[src/rtl/store_buffer.sv]
// In-order store buffer: holds ACU stores until the ROB retires them, then
// drains them to memory one write strobe at a time.
module store_buffer #(
  parameter int SB_DEPTH    = 4,
  parameter int XLEN        = 32,
  parameter int ROB_TAG_LEN = 6,
  parameter int PTR_LEN     = $clog2(SB_DEPTH)
) (
  input  logic                   clock,
  input  logic                   reset,
  input  logic                   alloc_enable,
  input  logic [XLEN-1:0]        alloc_address,
  input  logic [XLEN-1:0]        alloc_data,
  input  logic [1:0]             alloc_size,
  input  logic [ROB_TAG_LEN-1:0] alloc_rob_tag,
  input  logic                   commit_valid,
  input  logic [ROB_TAG_LEN-1:0] commit_rob_tag,
  input  logic                   squash,
  input  logic                   mem_busy,
  output logic                   full,
  output logic                   empty,
  output logic                   pending_stores,
  output logic                   write_mem,
  output logic [XLEN-1:0]        mem_address,
  output logic [XLEN-1:0]        mem_data,
  output logic [1:0]             mem_size
);

  localparam logic [PTR_LEN:0] DEPTH_CNT = (PTR_LEN+1)'(SB_DEPTH);

  logic [SB_DEPTH-1:0]    valid;
  logic [SB_DEPTH-1:0]    committed;
  logic [XLEN-1:0]        addr_q [SB_DEPTH];
  logic [XLEN-1:0]        data_q [SB_DEPTH];
  logic [1:0]             size_q [SB_DEPTH];
  logic [ROB_TAG_LEN-1:0] tag_q  [SB_DEPTH];

  logic [PTR_LEN-1:0] head;
  logic [PTR_LEN-1:0] tail;
  logic [PTR_LEN:0]   count;
  logic [PTR_LEN:0]   ncommit;

  logic               do_alloc;
  logic               do_commit;
  logic               do_drain;
  logic [PTR_LEN-1:0] commit_idx;
  logic [PTR_LEN:0]   alloc_inc;
  logic [PTR_LEN:0]   commit_inc;
  logic [PTR_LEN:0]   drain_dec;

  // Event decode; everything here depends only on registered state plus inputs.
  always_comb begin
    full           = (count == DEPTH_CNT);
    empty          = (count == {(PTR_LEN+1){1'b0}});
    pending_stores = !empty || write_mem;
    commit_idx     = head + ncommit[PTR_LEN-1:0];
    do_alloc       = alloc_enable && !full && !squash;
    do_commit      = commit_valid && !squash && (ncommit < count) &&
                     valid[commit_idx] && (tag_q[commit_idx] == commit_rob_tag);
    do_drain       = !write_mem && !mem_busy && (ncommit != {(PTR_LEN+1){1'b0}});
    alloc_inc      = {{PTR_LEN{1'b0}}, do_alloc};
    commit_inc     = {{PTR_LEN{1'b0}}, do_commit};
    drain_dec      = {{PTR_LEN{1'b0}}, do_drain};
  end

  // Entry storage, pointers, counters and the registered memory write port.
  always_ff @(posedge clock) begin
    if (!reset) begin
      valid       <= {SB_DEPTH{1'b0}};
      committed   <= {SB_DEPTH{1'b0}};
      head        <= {PTR_LEN{1'b0}};
      tail        <= {PTR_LEN{1'b0}};
      count       <= {(PTR_LEN+1){1'b0}};
      ncommit     <= {(PTR_LEN+1){1'b0}};
      write_mem   <= 1'b0;
      mem_address <= {XLEN{1'b0}};
      mem_data    <= {XLEN{1'b0}};
      mem_size    <= 2'b00;
      for (int i = 0; i < SB_DEPTH; i++) begin
        addr_q[i] <= {XLEN{1'b0}};
        data_q[i] <= {XLEN{1'b0}};
        size_q[i] <= 2'b00;
        tag_q[i]  <= {ROB_TAG_LEN{1'b0}};
      end
    end else begin
      write_mem <= do_drain;
      if (do_drain) begin
        mem_address     <= addr_q[head];
        mem_data        <= data_q[head];
        mem_size        <= size_q[head];
        valid[head]     <= 1'b0;
        committed[head] <= 1'b0;
        head            <= head + {{(PTR_LEN-1){1'b0}}, 1'b1};
      end else begin
        head <= head;
      end

      if (squash) begin
        // Only the committed prefix survives; a same-edge drain removes its head.
        for (int i = 0; i < SB_DEPTH; i++) begin
          if (!committed[i]) begin
            valid[i] <= 1'b0;
          end else begin
            valid[i] <= valid[i] && !(do_drain && (PTR_LEN'(i) == head));
          end
        end
        tail    <= head + ncommit[PTR_LEN-1:0];
        count   <= ncommit - drain_dec;
        ncommit <= ncommit - drain_dec;
      end else begin
        if (do_alloc) begin
          valid[tail]     <= 1'b1;
          committed[tail] <= 1'b0;
          addr_q[tail]    <= alloc_address;
          data_q[tail]    <= alloc_data;
          size_q[tail]    <= alloc_size;
          tag_q[tail]     <= alloc_rob_tag;
          tail            <= tail + {{(PTR_LEN-1){1'b0}}, 1'b1};
        end else begin
          tail <= tail;
        end
        if (do_commit) begin
          committed[commit_idx] <= 1'b1;
        end else begin
          committed[commit_idx] <= committed[commit_idx] && !(do_drain && (commit_idx == head));
        end
        count   <= count + alloc_inc - drain_dec;
        ncommit <= ncommit + commit_inc - drain_dec;
      end
    end
  end

endmodule

[config.mk]
export PLATFORM = asap7
export DESIGN_NAME = store_buffer
export DESIGN_NICKNAME = d
export VERILOG_FILES = /design/src/rtl/store_buffer.sv
export SDC_FILE = /design/constraint.sdc
export NUM_CORES = 1
export LEC_CHECK = 0
export ABC_AREA = 0
export BUFFER_PORTS_ARGS = -buffer_cell BUFx2_ASAP7_75t_R
export CAP_MARGIN = 20
export CORE_ASPECT_RATIO = 2
export CORE_MARGIN = 2
export CORE_UTILIZATION = 56
export CORNER = TC
export DETAILED_ROUTE_END_ITERATION = 10
export PLACE_DENSITY_LB_ADDON = 0.12
export SYNTH_ARGS = -nofsm -noshare
export SYNTH_HDL_FRONTEND = slang
export SYNTH_SLANG_ARGS = --single-unit
[constraint.sdc]
# times in ps, capacitances in fF
create_clock -name clock -period 548 [get_ports clock]
set_input_delay 109.6 -clock clock [delete_from_list [all_inputs] [get_ports clock]]
set_output_delay 109.6 -clock clock [all_outputs]
set_load 10 [all_outputs]
Word-level counts from Yosys, hierarchy flattened
Memories as Yosys holds them, arrays and structs flattened. A register that Yosys moved wholly into a read port is not among the register bits.
Index checks and enable logic that the tools add are counted.
{"block": "word_totals", "input_bits": 84, "elab_cells": 129, "memories": 4, "mem_bits_rw": 288, "regBits": 19}
{"block": "op_classes", "n_lt_le_gt_ge": 7, "bitwise_logic": 7, "n_reduce_logical": 43, "n_eq_ne": 6, "addsub": 8, "n_mux": 47}
{"memory": "addr_q", "depth": 4, "word_bits": 32, "rd": 1, "rd_ports_with_merged_regs": 1, "write_ports": 4, "line": "33", "rtl": "logic [XLEN-1:0] addr_q [SB_DEPTH];"}
{"memory": "data_q", "depth": 4, "word_bits": 32, "rd": 1, "rd_ports_with_merged_regs": 1, "write_ports": 4, "line": "34", "rtl": "logic [XLEN-1:0] data_q [SB_DEPTH];"}
{"memory": "tag_q", "depth": 4, "word_bits": 6, "rd": 1, "rd_ports_with_merged_regs": 0, "write_ports": 4, "line": "36", "rtl": "logic [ROB_TAG_LEN-1:0] tag_q [SB_DEPTH];"}
{"memory": "size_q", "depth": 4, "word_bits": 2, "rd": 1, "rd_ports_with_merged_regs": 1, "write_ports": 4, "line": "35", "rtl": "logic [1:0] size_q [SB_DEPTH];"}
{"cell": "32-bit two-way mux", "n": 2}
{"cell": "32-bit OR reduction", "n": 2}
{"cell": "4-bit two-way mux", "n": 11}
{"cell": "1-bit logical AND", "n": 21}
{"cell": "1-bit two-way mux", "n": 18}
{"cell": "2-bit two-way mux", "n": 7}
{"cell": "1-bit logical NOT", "n": 13}
{"cell": "4-bit AND", "n": 3}
{"cell": "2-bit by 3-bit less-than comparator with 1-bit output (second input constant)", "n": 3}
{"cell": "3-bit by 1-bit subtractor with 3-bit output", "n": 3}
{"cell": "4-bit inverter", "n": 2}
{"cell": "4-bit OR", "n": 2}
{"cell": "3-bit by 1-bit adder with 3-bit output", "n": 2}
{"cell": "1-bit demux with 2-bit select", "n": 3}
{"cell": "6-bit equality test", "n": 1}
{"cell": "2-bit by 1-bit greater-or-equal comparator with 1-bit output (second input constant)", "n": 3}
{"cell": "3-bit two-way mux", "n": 2}
{"cell": "6-bit two-way mux", "n": 1}
{"cell": "6-bit OR reduction", "n": 1}
{"cell": "2-bit by 1-bit adder with 2-bit output (second input constant)", "n": 2}
{"cell": "1-bit binary-select mux with 2-bit select", "n": 2}
{"cell": "4-bit bitwise mux", "n": 1}
{"cell": "2-bit equality test (first input constant)", "n": 2}
{"cell": "3-bit equality test (second input constant)", "n": 1}
{"cell": "other kinds (10)", "n": 10}

Depth between registers and ports, before layout
Gate-level depths: netlist of the first run.
{"block": "depth", "depth_word": 15, "mapped_depth": 14}

Least setup slack after synthesis of the first run
OpenSTA, ideal clock, no wires.
{"block": "synth_path", "path_kind": "input-to-reg", "from": "input port squash", "to": "register ncommit[2]", "n_path_buf": 2, "setup_time_ps": 21.2, "stages": 13, "setup_slack_ps": 68.6, "arrival_ps": 458.2, "path_cell_list": "BUFx2 INVx1 OA211x2 AND3x1 OA211x2 OA211x2 AND5x2 OR2x2 BUFx6f AOI21x1 FAx1 MAJx2 NOR2x1"}
{"block": "synth_between", "elab_chain_len": 8}
{"element": "start: declaration", "line": "18", "rtl": "input logic squash,"}
{"element": "1-bit logical NOT", "line": "58", "rtl": "do_commit = commit_valid && !squash && (ncommit < count) &&"}
{"element": "1-bit logical AND (3 in series)", "line": "58"}
{"element": "1-bit logical AND", "line": "59", "rtl": "valid[commit_idx] && (tag_q[commit_idx] == commit_rob_tag);"}
{"element": "3-bit by 1-bit adder with 3-bit output", "line": "128", "rtl": "ncommit <= ncommit + commit_inc - drain_dec;"}
{"element": "3-bit by 1-bit subtractor with 3-bit output", "line": "128"}
{"element": "3-bit two-way mux (*)", "line": "98", "rtl": "if (squash) begin"}
{"element": "end signal: assignment", "line": "74", "rtl": "ncommit <= {(PTR_LEN+1){1'b0}};"}
{"element": "end signal: assignment", "line": "109", "rtl": "ncommit <= ncommit - drain_dec;"}
{"element": "end signal: assignment", "line": "128"}
{"element": "end: declaration", "line": "41", "rtl": "logic [PTR_LEN:0] ncommit;"}
Mark *: on every way between the ends. The rest lies on a longest branch, timed or not.
A chain may end at the register's enable or synchronous reset.

Worst setup path in the final report of the first run
{"block": "layout_path", "from": "register ncommit[1]", "to": "register ncommit[1]"}
{"block": "layout_between", "elab_chain_len": 8, "elab_cells_between_ends": 15}
{"element": "parallel branches: the longest is 7 deep, another holds memory 4 x 6 bit"}
{"element": "3-bit two-way mux (*)", "line": "98"}
Mark *: on every way between the ends. The select of a mux whose other input is x is not followed.

==> summary.txt, run 1 <==
Run status
  • Status: complete, no violations

Drt
  • Drt pass-1 iters: 4
  • Total Routed Length: 5237 um
  • Final ANT Viol Nets: 0
  • M3 wire len: 2723 um
  • Via count: 16610
  • Initial DRC count: 586
  • M2 WL: 1750 um
  • WL M4: 621 um
  • Wire per inst: 2.604 um
  • DRC viols: 0
  • Via-to-Cell Ratio: 8.259

Setup path
  • CP max stage delay: 84 ps
  • Reg2reg setup slack: 57 ps
  • CP dominant cell by count: XNOR2x1
  • Crit path launch type: flop
  • Bufs and invs on worst path: 0
  • Critical Path Fanout Max: 14
  • Req. time, crit path: 626 ps
  • Crit path DAT: 568 ps
  • Crit path cell chain: XNOR2x1 > XNOR2x1 > OA211x2 > OR3x1 > AOI221x1 > AND5x2 > OR2x2 > AOI21x1 > FAx1 > NOR2x1
  • Setup CP Type: flop to flop
  • Slowest cell on the critical path: DFFHQNx1
  • Cell family with most CP delay: simple AND/OR/NAND/NOR gates
  • CP endpoint kind: flop

CTS
  • Clock Latency Late Sink: 88 ps
  • H-Tree Depth: 1
  • CTS Buffer Depth: 3
  • CTS Sinks: 373
  • TritonCTS Buffers: 18
  • CTS clk-pin slew, worst paths: 24 ps
  • TritonCTS clock tree: done
  • Resized Gates After CTS: 0
  • Root Driver: BUFx8
  • Hold_buf cts: 0
  • Postcts setup bufs: 0

GRT
  • GRT Residual Overflow: 0
  • Total Routing Usage GR: 10.14%
  • Grt M2 use: 21.60%
  • GR peak layer: M3
  • M3 track demand over resource: 22.51%
  • First-pass GRT wire length: 7962 um
  • M4 global-route usage: 2.569%
  • Largest net degree at the start of global routing: 157
  • Vias in the first global route: 15060

STA
  • Slew @ Worst Pin: 271.1 ps
  • Rel. slew slack: 15.27%
  • Final hold viol count: 0
  • Clk_skew: 8.713 ps
  • Min Tclk post-route: 490.7 ps
  • Period utilization: 89.55%
  • RSZ-0062 raised after global routing: false
  • Pins Over Slew Limit: 0
  • Setup TNS: 0 ps
  • Max Fclk: 2038 MHz
  • Final number of setup-violating endpoints: 0

Synthesis
  • Syn Inst Count: 1758
  • Distinct cells, synth: 31
  • Syn. warnings: 1
  • Synth Flop Type: DFFHQNx1
  • Post-synthesis cell area: 229.1 um^2
  • Mapped Nets: 1844
  • Seq/Total Area, Yosys: 47.48%
  • Post-Syn Area per Cell: 0.1303 um^2
  • Seq cells post-synth: 373
  • Ys async rst share: 0%

Floorplanning
  • # IOs: 154
  • Vert. Die Dim: 32.60 um
  • Starting density of the core: 56.90%
  • Die width: 18.30 um
  • Site Rows: 105
  • Die area: 596.7 um^2
  • CORE AREA: 402.6 um^2

Worst hold path
  • Worst hold path type: input port to flop

Pwr
  • Highest ir drop seen on vdd: 4.673 mV
  • Cell Pwr Density: 11350 mW/mm^2
  • Switching pwr: 1.053 mW
  • Net Sw Frac: 37.94%
  • Tot Pwr: 2.774 mW
  • Sequential Power Share: 36.5%
  • Internal power: 1.722 mW
  • Static Leak: 221.8 nW
  • Combinational share of power: 43.8%
  • Clock share of power: 19.7%

Job
  • Max_cap viols: 0

Place
  • IO buf count: 153
  • Gp weighted congestion: 0.5474
  • DP Wirelength: 3030 um

Final layout
  • Number of antenna diodes: 0
  • Fillers: 2143
  • Layout cell share with drive strength beyond 1: 26.43%
  • Fin nets: 1876
  • P&R area growth vs syn: 6.714%
==> path summary, 6_finish.rpt <==
path | start | to | depth (start not counted)
max reg2reg | ncommit[1]$_SDFF_PN0_ | ncommit[1]$_SDFF_PN0_ | 10
max | ncommit[1]$_SDFF_PN0_ | ncommit[1]$_SDFF_PN0_ | 10
min | alloc_data[25] | data_q[1][25]$_SDFFCE_PN0P_ | 2
min reg2reg | data_q[1][24]$_SDFFCE_PN0P_ | data_q[1][24]$_SDFFCE_PN0P_ | 2
==> kinds of logic (layout without fill, tap and decap cells) <==
group / after synthesis / after routing / share of synthesized area, %
buffers and inverters: 545 / 588 / 12.65
AOI/OAI and AO/OA: 544 / 544 / 27.71
DFF: 373 / 373 / 47.48
and+or+nand+nor: 276 / 276 / 10.72
xor gates and xnor gates: 17 / 17 / 1.209
adders and majority gates: 3 / 3 / 0.2355
==> placed cells by master, fill, tap and decap left out, types with 2 or more instances in the layout <==
cell	instances
OR2x2	4
XOR2x2	3
OR4x1	4
BUFx16f	16
INVx5	2
NAND2x1	146
NOR2x1	9
AO32x2	4
BUFx6f	8
AOI21x1	6
OR3x1	74
AO32x1	288
OAI21x1	2
AND4x1	7
INVx3	2
BUFx4f	2
FAx1	2
BUFx3	19
BUFx2	156
OA211x2	211
AOI211x1	6
DFFHQNx1	371
AND2x2	15
XNOR2x1	3
XNOR2x2	11
BUFx10	2
BUFx8	3
OA21x2	7
AND3x1	14
BUFx24	2
INVx1	375
AO21x1	16
==> power groups by stage <==
stage / clock [mW] / combinational, mW / sequential [mW]
floorplan: 0 / 1.05 / 1.04
global placement: 0 / 1.20 / 1.04
detailed placement: 0 / 1.21 / 1.05
CTS: 0.551 / 1.21 / 1.01
global route: 0.571 / 1.26 / 1.02
finish: 0.547 / 1.22 / 1.01
==> worst register-to-register path, stage delays in order, from the launching register on <==
cell	delay, ps
DFFHQNx1	84
XNOR2x1	55
XNOR2x1	60
OA211x2	67
OR3x1	31
AOI221x1	17
AND5x2	52
OR2x2	31
AOI21x1	16
FAx1	49
NOR2x1	17
==> per-stage QoR <==
stage	worst slack, ps	hold slack (ps)	std cells	util (%)	cell area [um^2]
after floorplan	68.64	61.83	1758	-	229.1
after global placement	58.06	62.34	1980	58.85	236.9
after detailed placement	57.96	62.96	1980	58.85	236.9
after CTS	61.58	42.54	2011	60.72	244.5
after global routing	44.15	40.59	2011	60.72	244.5
final	57.26	44.04	2011	60.72	244.5
==> state kept, by name (all words and copies together) (netlist names) <==
signal       cells
addr_q         128
tail             2
head             2
mem_size         2
size_q           8
count            3
write_mem        1
data_q         128
committed        4
valid            4
ncommit          3
tag_q           24
mem_data        32
mem_address     32
==> area by class of cell <==
| cell class | instances | area (um^2) | share of cell area, % |
|---|---|---|---|
| clock buffer | 27 | 7.188 | 2.940 |
| multi-input combinational | 840 | 91.36 | 37.37 |
| inverter | 376 | 16.46 | 6.733 |
| timing repair buffer | 181 | 14.19 | 5.803 |
| clock inverter | 4 | 0.3499 | 0.1431 |
| sequential | 373 | 108.8 | 44.51 |
| tap | 210 | 6.124 | 2.505 |
==> cell usage after synthesis, types with 2 or more instances <==
cell type	count	area (um^2)
NOR2x1	9	0.7873
XNOR2x2	11	1.764
AO32x1	288	33.59
AND4x1	7	0.7144
OR2x2	4	0.3499
AND3x1	14	1.225
OAI21x1	2	0.2333
OA21x2	7	0.7144
XNOR2x1	3	0.5249
FAx1	2	0.4082
XOR2x2	3	0.4811
OR3x1	74	6.474
BUFx2	166	12.10
OA211x2	211	24.61
AND2x2	15	1.312
DFFHQNx1	373	108.8
INVx1	376	16.45
AO32x2	4	0.5249
AO21x1	17	1.487
BUFx6f	3	0.4374
AOI21x1	6	0.6998
AOI211x1	6	1.050
NAND2x1	146	12.77
OR4x1	4	0.4082
==> routing by layer <==
| metal | vias up | part of all wire [%] |
|---|---|---|
| M7 | - | 0 |
| M6 | 0 | 0 |
| M5 | 0 | 2.7 |
| M4 | 104 | 12 |
| M3 | 1124 | 52 |
| M2 | 9121 | 33 |
| M1 | 6259 | - |
Note: power is estimated with default switching activity, not from simulation.
==> run 2: changes to the inputs <==
- clock period: 548 -> 570 ps (I/O delays scaled with it)
==> run 2 against run 1 <==
  * The flow now finishes with violations (slew limit)
  * Die area unchanged
  * Final cell count about the same
  * Clock power up 3%
  * Combinational power down 3%
  * Core utilization up 0.17 points
  * Critical path depth up 1
  * Maximum frequency up 0.49%
==> summary.txt, run 2 (same netlist as run 1, synthesis figures left out) <==
Run status
  • Failing checks: slew limit
  • Status: finished with violations (was complete, no violations)

CTS
  • Root Driver: BUFx8 (unchanged)
  • TritonCTS Buffers: 18 (unchanged)
  • CTS Buffer Depth: 3 (unchanged)
  • CTS clk-pin slew, worst paths: 22 ps (was 24 ps)
  • Clock Latency Late Sink: 89 ps (was 88 ps)
  • CTS Sinks: 373 (unchanged)
  • H-Tree Depth: 1 (unchanged)
  • TritonCTS clock tree: done (unchanged)
  • Postcts setup bufs: 0 (unchanged)
  • Hold_buf cts: 0 (unchanged)
  • Resized Gates After CTS: 0 (unchanged)

Setup path
  • Crit path cell chain: XNOR2x1 > XNOR2x1 > OA211x2 > OR3x1 > AOI221x1 > AND5x2 > OR2x2 > AOI21x1 > FAx1 > MAJx2 > NOR2x1 (was XNOR2x1 > XNOR2x1 > OA211x2 > OR3x1 > AOI221x1 > AND5x2 > OR2x2 > AOI21x1 > FAx1 > NOR2x1)
  • Critical Path Fanout Max: 14 (unchanged)
  • CP max stage delay: 83 ps (was 84 ps)
  • Crit path DAT: 567 ps (was 568 ps)
  • CP endpoint kind: flop (unchanged)
  • Bufs and invs on worst path: 0 (unchanged)
  • CP dominant cell by count: XNOR2x1 (unchanged)
  • Setup CP Type: flop to flop (unchanged)
  • Cell family with most CP delay: simple AND/OR/NAND/NOR gates (unchanged)
  • Req. time, crit path: 649 ps (was 626 ps)
  • Slowest cell on the critical path: DFFHQNx1 (unchanged)
  • Crit path launch type: flop (unchanged)

Drt
  • Via count: 16520 (was 16610)
  • Wire per inst: 2.596 um (was 2.604 um)
  • Total Routed Length: 5217 um (was 5237 um)
  • Initial DRC count: 523 (was 586)
  • Final ANT Viol Nets: 0 (unchanged)
  • DRC viols: 0 (unchanged)
  • Via-to-Cell Ratio: 8.220 (was 8.259)
  • Drt pass-1 iters: 4 (unchanged)

Pwr
  • Tot Pwr: 2.714 mW (was 2.774 mW)
  • Net Sw Frac: 37.56% (was 37.94%)
  • Sequential Power Share: 35.9% (was 36.5%)
  • Switching pwr: 1.020 mW (was 1.053 mW)
  • Combinational share of power: 43.5% (was 43.8%)
  • Clock share of power: 20.7% (was 19.7%)
  • Highest ir drop seen on vdd: 4.557 mV (was 4.673 mV)
  • Static Leak: 222.4 nW (was 221.8 nW)
  • Internal power: 1.694 mW (was 1.722 mW)
  • Cell Pwr Density: 11070 mW/mm^2 (was 11350 mW/mm^2)

STA
  • Final hold viol count: 0 (unchanged)
  • Max Fclk: 2048 MHz (was 2038 MHz)
  • Period utilization: 85.68% (was 89.55%)
  • Slew @ Worst Pin: 376.2 ps (was 271.1 ps)
  • Rel. slew slack: -17.57% (was 15.27%)
  • Setup TNS: 0 ps (unchanged)
  • Final number of setup-violating endpoints: 0 (unchanged)
  • Pins Over Slew Limit: 80 (was 0)
  • Clk_skew: 8.488 ps (was 8.713 ps)
  • RSZ-0062 raised after global routing: false (unchanged)
  • Min Tclk post-route: 488.4 ps (was 490.7 ps)

GRT
  • Grt M2 use: 21.30% (was 21.60%)
  • Vias in the first global route: 14930 (was 15060)
  • Total Routing Usage GR: 10.02% (was 10.14%)
  • GRT Residual Overflow: 0 (unchanged)
  • Largest net degree at the start of global routing: 183 (was 157)
  • First-pass GRT wire length: 7885 um (was 7962 um)
  • M4 global-route usage: 2.678% (was 2.569%)
  • GR peak layer: M3 (unchanged)
  • M3 track demand over resource: 22.12% (was 22.51%)

Final layout
  • Fin nets: 1874 (was 1876)
  • Commonest non-fill, non-tap cell in the layout: INVx1 (unchanged)
  • Fillers: 2160 (was 2143)
  • P&R area growth vs syn: 7.007% (was 6.714%)
  • Number of antenna diodes: 0 (unchanged)
  • Layout cell share with drive strength beyond 1: 26.39% (was 26.43%)
  • Regs by FF count: addr_q (128), data_q (128) (unchanged)
  • Most frequent cells in the layout: 375 x INVx1, 371 x DFFHQNx1, 288 x AO32x1, 211 x OA211x2, 154 x BUFx2 (was 375 x INVx1, 371 x DFFHQNx1, 288 x AO32x1, 211 x OA211x2, 156 x BUFx2)

Floorplanning
  • Starting density of the core: 56.90% (unchanged)
  • Die area: 596.7 um^2 (unchanged)
  • CORE AREA: 402.6 um^2 (unchanged)
  • Site Rows: 105 (unchanged)
  • Vert. Die Dim: 32.60 um (unchanged)
  • # IOs: 154 (unchanged)
  • Die width: 18.30 um (unchanged)

Place
  • IO buf count: 153 (unchanged)
  • DP Wirelength: 3022 um (was 3030 um)
  • Gp weighted congestion: 0.5474 (unchanged)

Worst hold path
  • Worst hold path type: input port to flop (unchanged)

Job
  • Max_cap viols: 0 (unchanged)
## run 2: stage by stage
| stage | cell area [um^2] | std cells | setup WS [ps] | hold slack (ps) | util, % |
|---|---|---|---|---|---|
| after floorplan | 229.1 | 1758 | 86.24 | 61.83 | - |
| after global placement | 236.6 | 1978 | 79.07 | 62.35 | 58.78 |
| after detailed placement | 236.6 | 1978 | 76.23 | 62.96 | 58.78 |
| after CTS | 245.1 | 2010 | 86.01 | 46.63 | 60.89 |
| after global routing | 245.1 | 2010 | 66.38 | 44.34 | 60.89 |
| final | 245.1 | 2010 | 81.64 | 47.91 | 60.89 |
## run 2: final cells by class
| type | instances | area, um^2 | area share [%] |
|---|---|---|---|
| flip-flops and latches | 373 | 108.8 | 44.39 |
| inverters | 376 | 16.46 | 6.715 |
| repair buffers | 179 | 13.89 | 5.668 |
| well taps | 210 | 6.124 | 2.498 |
| multi-input cells | 840 | 91.36 | 37.27 |
| clock buffers | 28 | 7.888 | 3.218 |
| clock inverters | 4 | 0.6124 | 0.2498 |
## run 2: routing by layer
| metal | vias up | routed length, um |
|---|---|---|
| M3 | 1038 | 2718 |
| M5 | 2 | 147 |
| M1 | 6257 | - |
| M2 | 9126 | 1763 |
| M6 | 0 | 1 |
| M7 | - | 0 |
| M4 | 100 | 586 |
## run 2: worst register-to-register path: stages, from the launching register on
cell and delay, ps:
DFFHQNx1 83, XNOR2x1 54, XNOR2x1 60, OA211x2 67
OR3x1 32, AOI221x1 18, AND5x2 52, OR2x2 31
AOI21x1 15, FAx1 26, MAJx2 32, NOR2x1 10
## run 2: final timing paths
kind,startpoint,end,slack (ps),depth (start not counted)
worst min-delay path,alloc_address[4],addr_q[0][4]$_SDFFCE_PN0P_,48,2
worst max register to register,ncommit[1]$_SDFF_PN0_,ncommit[2]$_SDFF_PN0_,82,11
worst max-delay path,ncommit[1]$_SDFF_PN0_,ncommit[2]$_SDFF_PN0_,82,11
worst min register to register,addr_q[1][3]$_SDFFCE_PN0P_,addr_q[1][3]$_SDFFCE_PN0P_,63,2
## run 2: power by group through the flow
stage / clock network [mW] / logic, mW / registers, mW
2_1_floorplan: 0 / 1.01 / 0.996
4_1_cts: 0.566 / 1.17 / 0.975
6_report: 0.561 / 1.18 / 0.973
3_3_place_gp: 0 / 1.16 / 1.00
3_5_place_dp: 0 / 1.17 / 1.01
5_1_grt: 0.587 / 1.22 / 0.975
